--- config.mk ---
export PLATFORM = ihp-sg13g2
export DESIGN_NAME = pc_fetch_unit
export DESIGN_NICKNAME = d
export VERILOG_FILES = /design/src/rtl/pc_fetch_unit.sv
export SDC_FILE = /design/constraint.sdc
export NUM_CORES = 1
export LEC_CHECK = 0
export BUFFER_PORTS_ARGS = -buffer_cell sg13g2_buf_1
export CAP_MARGIN = 5
export CORE_MARGIN = 20
export CORE_UTILIZATION = 35
export CTS_BUF_LIST = sg13g2_buf_8 sg13g2_buf_16
export DETAILED_ROUTE_END_ITERATION = 6
export GPL_ROUTABILITY_DRIVEN = 0
export PLACE_DENSITY = 0.6
export SYNTH_ARGS = -nofsm -noshare
export SYNTH_HDL_FRONTEND = slang
export SYNTH_SLANG_ARGS = --single-unit
export TNS_END_PERCENT = 20
--- constraint.sdc ---
create_clock -name clk -period 2.9 [get_ports clk]
set_clock_uncertainty 0.05 [all_clocks]
set_input_delay 0.145 -clock clk [delete_from_list [all_inputs] [get_ports clk]]
set_output_delay 0.145 -clock clk [all_outputs]
set_load 0.01 [all_outputs]
--- src/rtl/pc_fetch_unit.sv ---
// Fetch stage: owns the PC, fetches instruction words over a req/ready handshake
// and fills the F-side of the F/D pipeline register, dropping fetches made stale by redirects.
module pc_fetch_unit #(
    parameter logic [31:0] RESET_PC   = 32'h0000_3000,
    parameter logic [31:0] EXC_VECTOR = 32'h0000_4180
) (
    input  logic        clk,
    input  logic        reset,
    input  logic        enable,
    input  logic        redirect_en,
    input  logic [31:0] redirect_pc,
    input  logic        eretD,
    input  logic [31:0] epc,
    input  logic        exc_en,
    output logic        imem_req,
    output logic [31:0] imem_addr,
    input  logic        imem_ready,
    input  logic [31:0] imem_rdata,
    output logic [31:0] InstrF,
    output logic [31:0] PCplus4F,
    output logic        fetch_validF,
    output logic        adelF,
    output logic        fetch_stallF
);

    typedef enum logic {
        S_REQ     = 1'b0,
        S_DISCARD = 1'b1
    } state_t;

    state_t      state_r, state_n;
    logic [31:0] pc_r, pc_n;
    logic [31:0] tgt_r, tgt_n;
    logic [31:0] instr_r, instr_n;
    logic [31:0] pc4_r, pc4_n;
    logic        valid_r, valid_n;
    logic        adel_r, adel_n;

    logic        redir_s;
    logic [31:0] redir_tgt_s;
    logic        req_s;
    logic [31:0] pc_plus4_s;
    logic        misaligned_s;

    // Redirect source select, request generation and next-state computation
    always_comb begin
        state_n    = state_r;
        pc_n       = pc_r;
        tgt_n      = tgt_r;
        instr_n    = instr_r;
        pc4_n      = pc4_r;
        valid_n    = valid_r;
        adel_n     = adel_r;

        pc_plus4_s   = pc_r + 32'd4;
        misaligned_s = (pc_r[1:0] != 2'b00);

        if (exc_en) begin
            redir_s     = 1'b1;
            redir_tgt_s = EXC_VECTOR;
        end else if (eretD) begin
            redir_s     = 1'b1;
            redir_tgt_s = epc;
        end else if (redirect_en) begin
            redir_s     = 1'b1;
            redir_tgt_s = redirect_pc;
        end else begin
            redir_s     = 1'b0;
            redir_tgt_s = 32'h0000_0000;
        end

        // Request is withheld during reset so a mid-handshake reset drops it at once
        if (reset) begin
            req_s = 1'b0;
        end else if (state_r == S_DISCARD) begin
            req_s = 1'b1;
        end else begin
            req_s = !valid_r || enable;
        end

        case (state_r)
            S_REQ: begin
                if (redir_s) begin
                    valid_n = 1'b0;
                    if (req_s && !imem_ready) begin
                        // Keep pc (and so imem_addr) stable until the stale word returns
                        tgt_n   = redir_tgt_s;
                        state_n = S_DISCARD;
                    end else begin
                        pc_n = redir_tgt_s;
                    end
                end else if (req_s && imem_ready) begin
                    instr_n = misaligned_s ? 32'h0000_0000 : imem_rdata;
                    pc4_n   = pc_plus4_s;
                    adel_n  = misaligned_s;
                    valid_n = 1'b1;
                    pc_n    = pc_plus4_s;
                end else if (valid_r && enable) begin
                    valid_n = 1'b0;
                end else begin
                    valid_n = valid_r;
                end
            end
            S_DISCARD: begin
                if (imem_ready) begin
                    pc_n    = redir_s ? redir_tgt_s : tgt_r;
                    state_n = S_REQ;
                end else if (redir_s) begin
                    tgt_n = redir_tgt_s;
                end else begin
                    tgt_n = tgt_r;
                end
            end
            default: begin
                state_n = S_REQ;
                valid_n = 1'b0;
            end
        endcase
    end

    // State and F-side pipeline registers
    always_ff @(posedge clk or posedge reset) begin
        if (reset) begin
            state_r <= S_REQ;
            pc_r    <= RESET_PC;
            tgt_r   <= 32'h0000_0000;
            instr_r <= 32'h0000_0000;
            pc4_r   <= 32'h0000_0000;
            valid_r <= 1'b0;
            adel_r  <= 1'b0;
        end else begin
            state_r <= state_n;
            pc_r    <= pc_n;
            tgt_r   <= tgt_n;
            instr_r <= instr_n;
            pc4_r   <= pc4_n;
            valid_r <= valid_n;
            adel_r  <= adel_n;
        end
    end

    assign imem_req     = req_s;
    assign imem_addr    = {pc_r[31:2], 2'b00};
    assign InstrF       = instr_r;
    assign PCplus4F     = pc4_r;
    assign fetch_validF = valid_r;
    assign adelF        = adel_r;
    assign fetch_stallF = ~valid_r;

endmodule

== Word-level counts from Yosys, hierarchy flattened ==
Cells that the tools add are included.

* Register bits: 131
* Output and inout port bits: 100
* Bits in latches: 0
* Memories kept: 0
* Bits in writable memories: 0
* Input bits: 103
* Bits in read-only memories: 0

* Multiplexer cells: 26
* Multiply operators: 0
* Bitwise operators: 3
* Reduce and logical (&&, ||, !) cells: 12
* Eq/ne operators: 6
* Magnitude comparators: 0
* Shifts and indexed selects: 0
* $add $sub $neg: 1
* Div/mod/pow operators: 0

{| class="wikitable"
|+ Operators with widths
! kind !! count
|-
| two-way mux 32 bit || 12
|-
| case mux 32 bit (2 select lines) || 2
|-
| adder 32 x 3 -> 32 bit (second input constant) || 1
|-
| two-way mux 1 bit || 11
|-
| AND reduction 3 bit || 3
|-
| != test 2 bit (second input constant) || 4
|-
| != test 3 bit (second input constant) || 2
|-
| logical AND 1 bit || 3
|-
| inverter 1 bit || 3
|-
| nonzero test 3 bit || 1
|-
| logical NOT 1 bit || 2
|-
| case mux 1 bit (2 select lines) || 1
|-
| AND reduction 2 bit || 1
|-
| nonzero test 2 bit || 1
|-
| logical OR 1 bit || 1
|}

== Longest topological paths before layout ==
Gate-level depths: netlist of run 1.

* Depth in word-level cells: 8
* Mapped depth: 10
* Depth with buffers taken out: 6

== Least setup slack after synthesis of run 1 ==
No wires, ideal clock.

* Kind: reg2reg
* From: register pc_r[2]
* To: register pc_r[17]
* Slack: 1.574 ns
* Data required time: 2.733 ns
* Arrival time: 1.159 ns
* Cell stages (with the launch flop): 9
* Library setup time: 0.117 ns
* Cells stage by stage: dfrbpq_1 -> buf_2 -> and3_2 -> buf_2 -> and3_2 -> buf_1 -> nand4_1 -> a221oi_1 -> a21o_1

* Longest elaborated chain between the ends: 4

{| class="wikitable"
|+ RTL lines
! what !! RTL line !! source
|-
| from (decl) || 32 || <nowiki>logic [31:0] pc_r, pc_n;</nowiki>
|-
| from (signal assigned) || 133 || <nowiki>pc_r <= pc_n;</nowiki>
|-
| adder 32 x 3 -> 32 bit || 55 || <nowiki>pc_plus4_s = pc_r + 32'd4;</nowiki>
|-
| two-way mux 32 bit || 92 || <nowiki>end else if (req_s && imem_ready) begin</nowiki>
|-
| two-way mux 32 bit || 83 || <nowiki>if (redir_s) begin</nowiki>
|-
| case mux 32 bit (2 select lines) || 81 || <nowiki>case (state_r)</nowiki>
|}

No other way between the ends. The select of a mux whose other input is x is not followed.
A chain may end at the register's enable or synchronous reset.

== Worst setup path after layout of run 1 ==
* From: register state_r
* To: register instr_r[27] (netlist: InstrF[27])

* Longest elaborated chain between the ends: 4
* Elaborated cells on any way between the ends: 5

{| class="wikitable"
|+ RTL lines
! what !! RTL line !! source
|-
| from (decl) || 31 || <nowiki>state_t state_r, state_n;</nowiki>
|-
| from (signal assigned) || 132 || <nowiki>state_r <= state_n;</nowiki>
|-
| two-way mux 1 bit || 75 || <nowiki>end else if (state_r == S_DISCARD) begin</nowiki>
|-
| two-way mux 1 bit || 73 || <nowiki>if (reset) begin</nowiki>
|-
| logical AND 1 bit || 92 ||
|-
| AND reduction 3 bit (no line) * || - ||
|-
| to (signal assigned) || 135 || <nowiki>instr_r <= instr_n;</nowiki>
|-
| to (decl) || 34 || <nowiki>logic [31:0] instr_r, instr_n;</nowiki>
|}

Every way passes the cells marked *; elsewhere a longest branch is shown, timed or not.

==> results of run 1 <==
[routing by layer]
metal / GRT usage [%] / share of wire (%) / vias to the layer above
Metal2: 18.9 / 47 / 3116
Metal1: - / - / 3460
Metal3: 14.8 / 50 / 135
Metal5: 0 / 0 / -
Metal4: 0.137 / 2.6 / 0
[worst register-to-register path, delay by kind of cell, from the launching register on]
family	cells	stage delay, ns
DFF	1	0.25
buffers and inverters	6	0.78
AOI/OAI and AO/OA	2	0.28
and+or+nand+nor	2	0.34
[flip-flops by register name, summed over array words and instances, names as in the netlist]
register      cells
state_r           1
InstrF           32
tgt_r            32
PCplus4F         32
pc_r             32
adelF             1
fetch_validF      1
[metrics by stage]
stage	std cells	total power [mW]	instance area (sq um)
2_1_floorplan	783	3.32	13000
3_3_place_gp	998	3.60	14400
3_5_place_dp	998	3.61	14400
4_1_cts	1082	5.96	16400
5_1_grt	1082	6.15	16400
6_report	1082	5.93	16400
[cell usage after synthesis]
library cell / number / share of area [%]
sg13g2_a21o_1: 57 / 5.6
sg13g2_a21oi_1: 10 / 0.70
sg13g2_a221oi_1: 13 / 1.5
sg13g2_a22oi_1: 33 / 2.8
sg13g2_and2_1: 56 / 3.9
sg13g2_and3_1: 3 / 0.29
sg13g2_and3_2: 3 / 0.29
sg13g2_and4_1: 4 / 0.45
sg13g2_buf_1: 46 / 2.6
sg13g2_buf_2: 25 / 1.8
sg13g2_buf_4: 3 / 0.34
sg13g2_buf_8: 3 / 0.55
sg13g2_dfrbpq_1: 131 / 50
sg13g2_inv_1: 33 / 1.4
sg13g2_inv_2: 1 / 0.056
sg13g2_mux2_1: 23 / 3.2
sg13g2_nand2_1: 79 / 4.4
sg13g2_nand2_2: 1 / 0.084
sg13g2_nand2b_1: 13 / 0.91
sg13g2_nand3_1: 35 / 2.5
sg13g2_nand3b_1: 10 / 0.98
sg13g2_nand4_1: 20 / 1.7
sg13g2_nor2_1: 7 / 0.39
sg13g2_nor2b_1: 3 / 0.21
sg13g2_nor3_1: 9 / 0.63
sg13g2_nor3_2: 3 / 0.38
sg13g2_nor4_1: 18 / 1.5
sg13g2_nor4_2: 3 / 0.50
sg13g2_o21ai_1: 98 / 6.9
sg13g2_or2_1: 4 / 0.28
sg13g2_or3_1: 4 / 0.39
sg13g2_or4_1: 3 / 0.34
sg13g2_tielo: 1 / 0.056
sg13g2_xnor2_1: 27 / 3.0
[worst max-delay path by stage]
stage	endpoint	slack, ns
floorplan	InstrF[0]$_DFFE_PP0P_	0.26
global placement	InstrF[26]$_DFFE_PP0P_	1.15
detailed placement	InstrF[25]$_DFFE_PP0P_	1.06
CTS	InstrF[25]$_DFFE_PP0P_	1.09
global route	InstrF[27]$_DFFE_PP0P_	0.94
finish	InstrF[27]$_DFFE_PP0P_	1.08
[cells by family (layout without fill, tap and decap cells)]
| logic type | Yosys count | in the layout | synth area share [%] |
|---|---|---|---|
| AOI/OAI and AO/OA | 211 | 211 | 17.4 |
| xor gates and xnor gates | 27 | 27 | 3.03 |
| buffers and inverters | 111 | 410 | 6.65 |
| DFF | 131 | 131 | 49.5 |
| muxes | 23 | 23 | 3.22 |
| other | 1 | 2 | 0.0560 |
| and+or+nand+nor | 278 | 278 | 20.1 |
[where the power goes]
part / total [mW] / internal (mW) / switching [mW]
clock network: 2.33 / 1.64 / 0.689
logic: 0.660 / 0.298 / 0.362
registers: 2.95 / 2.82 / 0.126
[area by class of cell]
cell class,instances,area (sq um)
Fill cell,2179,19800
Clock buffer,49,1500
Inverter,34,187
Tie cell,2,14.5
Timing Repair Buffer,324,2640
Sequential cell,131,6420
Multi-Input combinational cell,539,5670
Clock inverter,3,16.3
==> results.toml, run 1 <==
[sta]
max_freq_ghz = 0.550
rsz0062_at_grt = "no"
postLayoutSetupSlackWorst_ns = 1.08
hold-worst-slack_ns = 0.0222
period_minus_slack_ns = 1.82
min_period_over_period_pct = 62.7
finalSetupTns_ns = 0
max_fanout_violation_count = 1
slew_headroom_pct = 82.9
worstMarginPinSlew_ns = 0.429
setup_viol_count_final = 0
final-max-slew-violation-count = 0
timing.final.hold_violations = 0

[global_routing]
overflow = 0
track_usage_pct = 8.37
first_global_vias = 6968
grt_max_degree = 17
grt_first_pass_wirelength_mm = 51.0
antenna_found_initial = 0

[job]
drv_cap = 0

[detailed_routing]
initialDrtViolationCount = 365
ant_nets = 0
drt_metal2_wl_mm = 16.1
post_drt_via_cell_ratio = 6.20
drt-pass1-iter-count = 4
wire_per_inst_um = 31.6
detail_route.wirelength_mm = 34.2
dr_wl_metal4_um = 901
total_via_count_in_the_routed_design = 6711
routed-wl-metal3_mm = 17.3
route.detailed.drc = 0

[worst_hold_path]
hold_crit_class = "in2reg"
min_delay_worst_endpoint = "fetch_validF$_DFFE_PP0P_"
worst_hold_path.num_cells = 4
worstHoldStart = "enable"

[critical_path]
worst_case_register_to_register_setup_slack_ns = 1.08
cp.required_ns = 3.10
critPathLaunch = "state_r$_DFF_PP0_"
cp_max_fo = 8
critPathTopFamily = "buffers and inverters"
worstReg2RegStart = "state_r$_DFF_PP0_"
timing.critical_path.slowest_stage_cell = "sg13g2_dfrbpq_1"
cp_data_arrival_time_ns = 2.02
critical_path.most_common_cell = "sg13g2_buf_1"
rr_endpoint = "InstrF[27]$_DFFE_PP0P_"
timing.critical_path.depth = 10
type_of_origin_of_the_critical_path = "register"
crit_type = "reg2reg"
worst-r2r-cell-count = 10
worstSetupEndpointType = "register"
cp.buffers_inverters = 6
path_cells = "inv_1 > a21o_1 > inv_2 > nand3_1 > buf_1 > buf_1 > buf_1 > buf_1 > and2_1 > a21o_1"
largest_stage_delay_worst_path_ns = 0.25

[pwr]
power_per_cell_area_nw_per_um2 = 361
vdd_drop_max_uv = 5910
total_leakage_power_nw = 1340

[status]
status = "finished with violations"
failed_checks = "fanout limit"

[layout]
final_nets = 1184
areaGrowthSynthToFinish_pct = 27.0
diodes = 0
postLayoutCoreUtil_pct = 45.3
layout.cells.most_common = "sg13g2_buf_1"
fraction_of_final_layout_cells_with_drive_strength_greater_than_1_pct = 5.55
top_library_cells_by_usage_in_the_layout_fill_and_taps_aside = "sg13g2_buf_1 (292), sg13g2_dfrbpq_1 (131), sg13g2_o21ai_1 (98), sg13g2_nand2_1 (79), sg13g2_a21o_1 (57)"

[placement]
dp_hpwl_mm = 27.0
dp_worst_setup_slack_ns = 1.06
placement.io_buffers = 200

[clocking]
cts_hold_buffers = 32
cts.reportedPaths.clkPinSlew_ns = 0.02
tritoncts_clock_tree = "built"
clock_latency_ns = 0.38
htree_levels = 5
number_of_gates_resized_after_cts = 0
cts_inserted_buffers = 49
postCtsSetupBuffers = 0
clockRootBuffer = "sg13g2_buf_8"
max-clock-path-buffers = 3
tritoncts_num_sinks = 131

[floorplan]
dieHeight_um = 232
starting_density_of_the_core_pct = 35.7
rows = 50
overall_die_area_sq_um = 54000
tap-cell-count = 0
ioPinCount = 203
placeableCoreArea_sq_um = 36300
die_w_um = 232

[logic_synthesis]
total_of_flip_flops_plus_latches_after_synthesis = 131
post_synth_instance_area_sq_um = 13000
sequential_to_total_area_share_from_yosys_stat_pct = 49.5
post_synth.cell_area_avg_sq_um = 16.6
synth.distinct_cells = 34
postSynthCellCount = 782
yosysWarningCount = 1
Note: power is estimated with default switching activity, not from simulation.
==> run 2: changes to the inputs <==
- PLACE_DENSITY: 0.6 -> 0.62
- clock period: 2.9 -> 1.5 ns (I/O delays scaled with it)
==> results.toml, run 2 (synthesized netlist as in run 1, its figures left out) <==
[critical_path]
type_of_origin_of_the_critical_path = "register"
worstSetupEndpointType = "register"
crit_type = "reg2reg"
path_cells = "buf_2 > and2_1 > a221oi_1 > dlygate4sd3_1 > o21ai_1"
cp_data_arrival_time_ns = 1.67
critPathTopFamily = "buffers and inverters"
cp.buffers_inverters = 2
cp_max_fo = 7
largest_stage_delay_worst_path_ns = 0.46
timing.critical_path.slowest_stage_cell = "sg13g2_dlygate4sd3_1"
cp.required_ns = 1.70

[sta]
min_period_over_period_pct = 97.7
period_minus_slack_ns = 1.47
timing.final.hold_violations = 0
final-max-slew-violation-count = 0
slew_headroom_pct = 86.7
max_freq_ghz = 0.683
setup_viol_count_final = 0
worstMarginPinSlew_ns = 0.334
max_fanout_violation_count = 1
postLayoutSetupSlackWorst_ns = 0.0348
rsz0062_at_grt = "yes"

[layout]
top_library_cells_by_usage_in_the_layout_fill_and_taps_aside = "sg13g2_buf_1 (312), sg13g2_dfrbpq_1 (131), sg13g2_o21ai_1 (98), sg13g2_nand2_1 (78), sg13g2_a21o_1 (57)"
areaGrowthSynthToFinish_pct = 33.4
final_nets = 1252
postLayoutCoreUtil_pct = 47.6
layout.cells.most_common = "sg13g2_buf_1"
diodes = 0
fraction_of_final_layout_cells_with_drive_strength_greater_than_1_pct = 8.96

[global_routing]
grt_max_degree = 17
grt_use_metal2_pct = 19.5
grt_first_pass_wirelength_mm = 52.9
groute.layer.metal4.usage_pct = 0
overflow = 0
global_route_metal3_usage_pct = 15.4
top_usage_layer = "Metal2"
first_global_vias = 7332
track_usage_pct = 8.62
antenna_found_initial = 0

[pwr]
vdd_drop_max_uv = 15700
power_per_cell_area_nw_per_um2 = 668
total_leakage_power_nw = 1310

[clocking]
clockRootBuffer = "sg13g2_buf_8"
cts_inserted_buffers = 49
tritoncts_clock_tree = "built"
postCtsSetupBuffers = 0
htree_levels = 5
max-clock-path-buffers = 3
clock_latency_ns = 0.37
cts.reportedPaths.clkPinSlew_ns = 0.03
tritoncts_num_sinks = 131

[floorplan]
dieHeight_um = 232
placeableCoreArea_sq_um = 36300
overall_die_area_sq_um = 54000
die_w_um = 232
ioPinCount = 203
rows = 50
starting_density_of_the_core_pct = 35.7
tap-cell-count = 0

[placement]
dp_worst_setup_slack_ns = -0.0665
placement.io_buffers = 200
dp_hpwl_mm = 28.1

[detailed_routing]
wire_per_inst_um = 31.0
initialDrtViolationCount = 357
post_drt_via_cell_ratio = 6.12
drt-pass1-iter-count = 5
route.detailed.drc = 0
detail_route.wirelength_mm = 35.6
total_via_count_in_the_routed_design = 7041
ant_nets = 0

[status]
failed_checks = "fanout limit"
status = "finished with violations"

[job]
drv_cap = 0

[worst_hold_path]
hold_crit_class = "in2reg"
-- run 2: changes by cell type in the layout (fill, tap and decap cells not counted), sizes merged --
cell,previous run,this run
buf,341,400
dlygate4sd3,32,41
-- run 2: per-layer routing --
layer	routed length [um]	up-vias	part of all wire [%]
Metal1	-	3589	-
Metal2	16800	3314	47
Metal5	2	-	0.0056
Metal4	853	2	2.4
Metal3	18000	136	50
-- run 2: area by class of cell --
| type | instances | area, sq um |
|---|---|---|
| sequential | 131 | 6420 |
| fill | 2108 | 19000 |
| tie | 2 | 14.5 |
| inverter | 34 | 189 |
| clock inverter | 3 | 16.3 |
| clock buffer | 49 | 1500 |
| timing repair buffer | 392 | 3450 |
| multi-input combinational | 539 | 5690 |
-- run 2: worst reg2reg max path, stage delays in order (launching register included) --
cell                  delay (ns)
sg13g2_dfrbpq_1             0.21
sg13g2_buf_2                0.13
sg13g2_and2_1               0.15
sg13g2_a221oi_1             0.29
sg13g2_dlygate4sd3_1        0.46
sg13g2_o21ai_1              0.05
-- run 2: worst paths after layout --
path                                       endpoint  slack [ns]  cells past startpoint                     start
hold reg to reg            PCplus4F[27]$_DFFE_PP0P_        0.23                      2  PCplus4F[27]$_DFFE_PP0P_
min in group asynchronous      pc_r[11]$_DFFE_PP0P_        0.13                      3                     reset
setup / recovery               tgt_r[8]$_DFFE_PP0P_        0.03                      5         state_r$_DFF_PP0_
max in group asynchronous      pc_r[31]$_DFFE_PP0P_        0.89                      4                     reset
setup reg to reg               tgt_r[8]$_DFFE_PP0P_        0.03                      5         state_r$_DFF_PP0_
hold / removal                 tgt_r[0]$_DFFE_PP0P_        0.01                      4                    epc[0]
-- run 2: power by group --
group | switching [mW] | internal, mW | total (mW)
Sequential | 0.210 | 5.45 | 5.66
Clock | 1.33 | 3.16 | 4.49
Combinational | 0.752 | 0.642 | 1.39
Total | 2.29 | 9.26 | 11.5
-- run 2: repair_timing --
item                                    in CTS  in global routing
endpoints found under the hold margin       38                  0
gates resized for setup                      0                  8
endpoints found under the setup margin       0                 28
hold buffers                                41                  0
-- run 2: metrics by stage --
step	TNS (ns)	cells	area, sq um	hold WS (ns)	power (mW)
after detailed placement	-0.176	1057	15100	0.209	7.03
after global routing	-0.0570	1150	17300	0.0236	12.0
final	0	1150	17300	0.0112	11.5
after global placement	-0.0390	1057	15100	0.208	7.01
after floorplan	0	783	13000	0.149	6.39
after CTS	0	1150	17200	0.0149	11.6
==> run 3: changes to the inputs <==
- HOLD_SLACK_MARGIN: default -> 0.03
==> results.toml, run 3 (synthesized netlist as in run 1, its figures left out) <==
[status]
status = "finished with violations"
failed_checks = "fanout limit"

[detailed_routing]
drt-pass1-iter-count = 5
initialDrtViolationCount = 325
route.detailed.drc = 0
wire_per_inst_um = 30.9
post_drt_via_cell_ratio = 6.10
total_via_count_in_the_routed_design = 7042
ant_nets = 0
detail_route.wirelength_mm = 35.6

[global_routing]
grt_first_pass_wirelength_mm = 52.9
antenna_found_initial = 0
track_usage_pct = 8.62
first_global_vias = 7335
overflow = 0
grt_max_degree = 17

[critical_path]
timing.critical_path.slowest_stage_cell = "sg13g2_o21ai_1"
type_of_origin_of_the_critical_path = "register"
crit_type = "reg2reg"
largest_stage_delay_worst_path_ns = 0.28
cp.required_ns = 1.69
worst_case_register_to_register_setup_slack_ns = 0.06
cp_data_arrival_time_ns = 1.64
cp_max_fo = 8
critPathLaunch = "fetch_validF$_DFFE_PP0P_"
path_cells = "nor2b_1 > o21ai_1 > nand3_1 > buf_2 > buf_4 > o21ai_1 > o21ai_1"
worstReg2RegStart = "fetch_validF$_DFFE_PP0P_"
worstSetupEndpointType = "register"
cp.buffers_inverters = 2
critical_path.most_common_cell = "sg13g2_o21ai_1"
critPathTopFamily = "compound AO/OA/AOI/OAI gates"

[layout]
top_library_cells_by_usage_in_the_layout_fill_and_taps_aside = "sg13g2_buf_1 (313), sg13g2_dfrbpq_1 (131), sg13g2_o21ai_1 (98), sg13g2_nand2_1 (78), sg13g2_a21o_1 (57)"
final_cell_count_no_fill = 1154
diodes = 0
layout.cells.most_common = "sg13g2_buf_1"
postLayoutCoreUtil_pct = 47.8
final_nets = 1256
fraction_of_final_layout_cells_with_drive_strength_greater_than_1_pct = 8.93
areaGrowthSynthToFinish_pct = 33.8

[floorplan]
dieHeight_um = 232
ioPinCount = 203
placeableCoreArea_sq_um = 36300
rows = 50
starting_density_of_the_core_pct = 35.7
overall_die_area_sq_um = 54000
die_w_um = 232
tap-cell-count = 0

[placement]
dp_worst_setup_slack_ns = -0.0665
placement.io_buffers = 200
dp_hpwl_mm = 28.1
post-place-cells = 1057

[sta]
timing.final.hold_violations = 0
max_fanout_violation_count = 1
postLayoutSetupSlackWorst_ns = 0.0557
setup_viol_count_final = 0
rsz0062_at_grt = "yes"
slew_headroom_pct = 86.5
max_freq_ghz = 0.692
min_period_over_period_pct = 96.3
period_minus_slack_ns = 1.44
finalSetupTns_ns = 0
worstMarginPinSlew_ns = 0.338
final-max-slew-violation-count = 0

[clocking]
clockRootBuffer = "sg13g2_buf_8"
max-clock-path-buffers = 3
tritoncts_clock_tree = "built"
tritoncts_num_sinks = 131
clock_latency_ns = 0.37
cts_inserted_buffers = 49
htree_levels = 5
cts.reportedPaths.clkPinSlew_ns = 0.03

[pwr]
total_leakage_power_nw = 1310
power_per_cell_area_nw_per_um2 = 667
vdd_drop_max_uv = 15700
power.total_mw = 11.6

[worst_hold_path]
hold_crit_class = "in2reg"
worstHoldStart = "redirect_pc[3]"

[job]
drv_cap = 0
==> run 3: cell types whose count changed in the layout (fill, tap and decap cells not counted), sizes merged <==
| cell | previous run | this run |
|---|---|---|
| dlygate4sd3 | 41 | 44 |
| buf | 400 | 401 |
==> run 3: stage by stage <==
stage	hold slack, ns	cell area, sq um
3_5_place_dp	0.209	15100
4_1_cts	0.0307	17300
6_report	0.0407	17300
2_1_floorplan	0.149	13000
3_3_place_gp	0.208	15100
5_1_grt	0.0593	17300
==> run 3: what timing repair did <==
| action | CTS | global route |
|---|---|---|
| setup buffers | 0 | 1 |
| setup endpoints to repair | 0 | 29 |
| gates resized for setup | 0 | 8 |
| hold endpoints to repair | 39 | 0 |
| hold buffers | 44 | 0 |
==> run 3: path summary, 6_finish.rpt <==
path                                      endpoint  depth (start not counted)
setup / recovery              tgt_r[0]$_DFFE_PP0P_                          7
hold / removal                tgt_r[3]$_DFFE_PP0P_                          4
setup reg to reg              tgt_r[0]$_DFFE_PP0P_                          7
hold reg to reg            PCplus4F[5]$_DFFE_PP0P_                          2
max in group asynchronous     pc_r[31]$_DFFE_PP0P_                          4
min in group asynchronous     pc_r[11]$_DFFE_PP0P_                          3
==> run 3: cell type report <==
| cell class | count | area [sq um] |
|---|---|---|
| Clock buffer | 49 | 1500 |
| Inverter | 34 | 189 |
| Clock inverter | 3 | 16.3 |
| Fill cell | 2106 | 19000 |
| Multi-Input combinational cell | 539 | 5690 |
| Tie cell | 2 | 14.5 |
| Timing Repair Buffer | 396 | 3500 |
| Sequential cell | 131 | 6420 |
==> run 3: worst register-to-register path: cells and delay by family, from the launching register on <==
kind | cells | stage delay (ns)
buf+inv | 2 | 0.31
compound gates | 3 | 0.44
simple gates | 2 | 0.34
flops | 1 | 0.18
==> run 3: layer usage <==
layer,share of wire (%),track usage (%),routed length [um],up-vias
Metal5,0.087,0,31,-
Metal2,48,19.5,16900,3307
Metal3,50,15.4,17900,134
Metal4,2.1,0,752,5
Metal1,-,-,-,3596
==> run 3: report_power, final <==
group	internal [mW]	switching, mW	total (mW)
combinational	0.648	0.753	1.40
sequential	5.45	0.209	5.66
clock	3.16	1.33	4.49
total	9.27	2.29	11.6
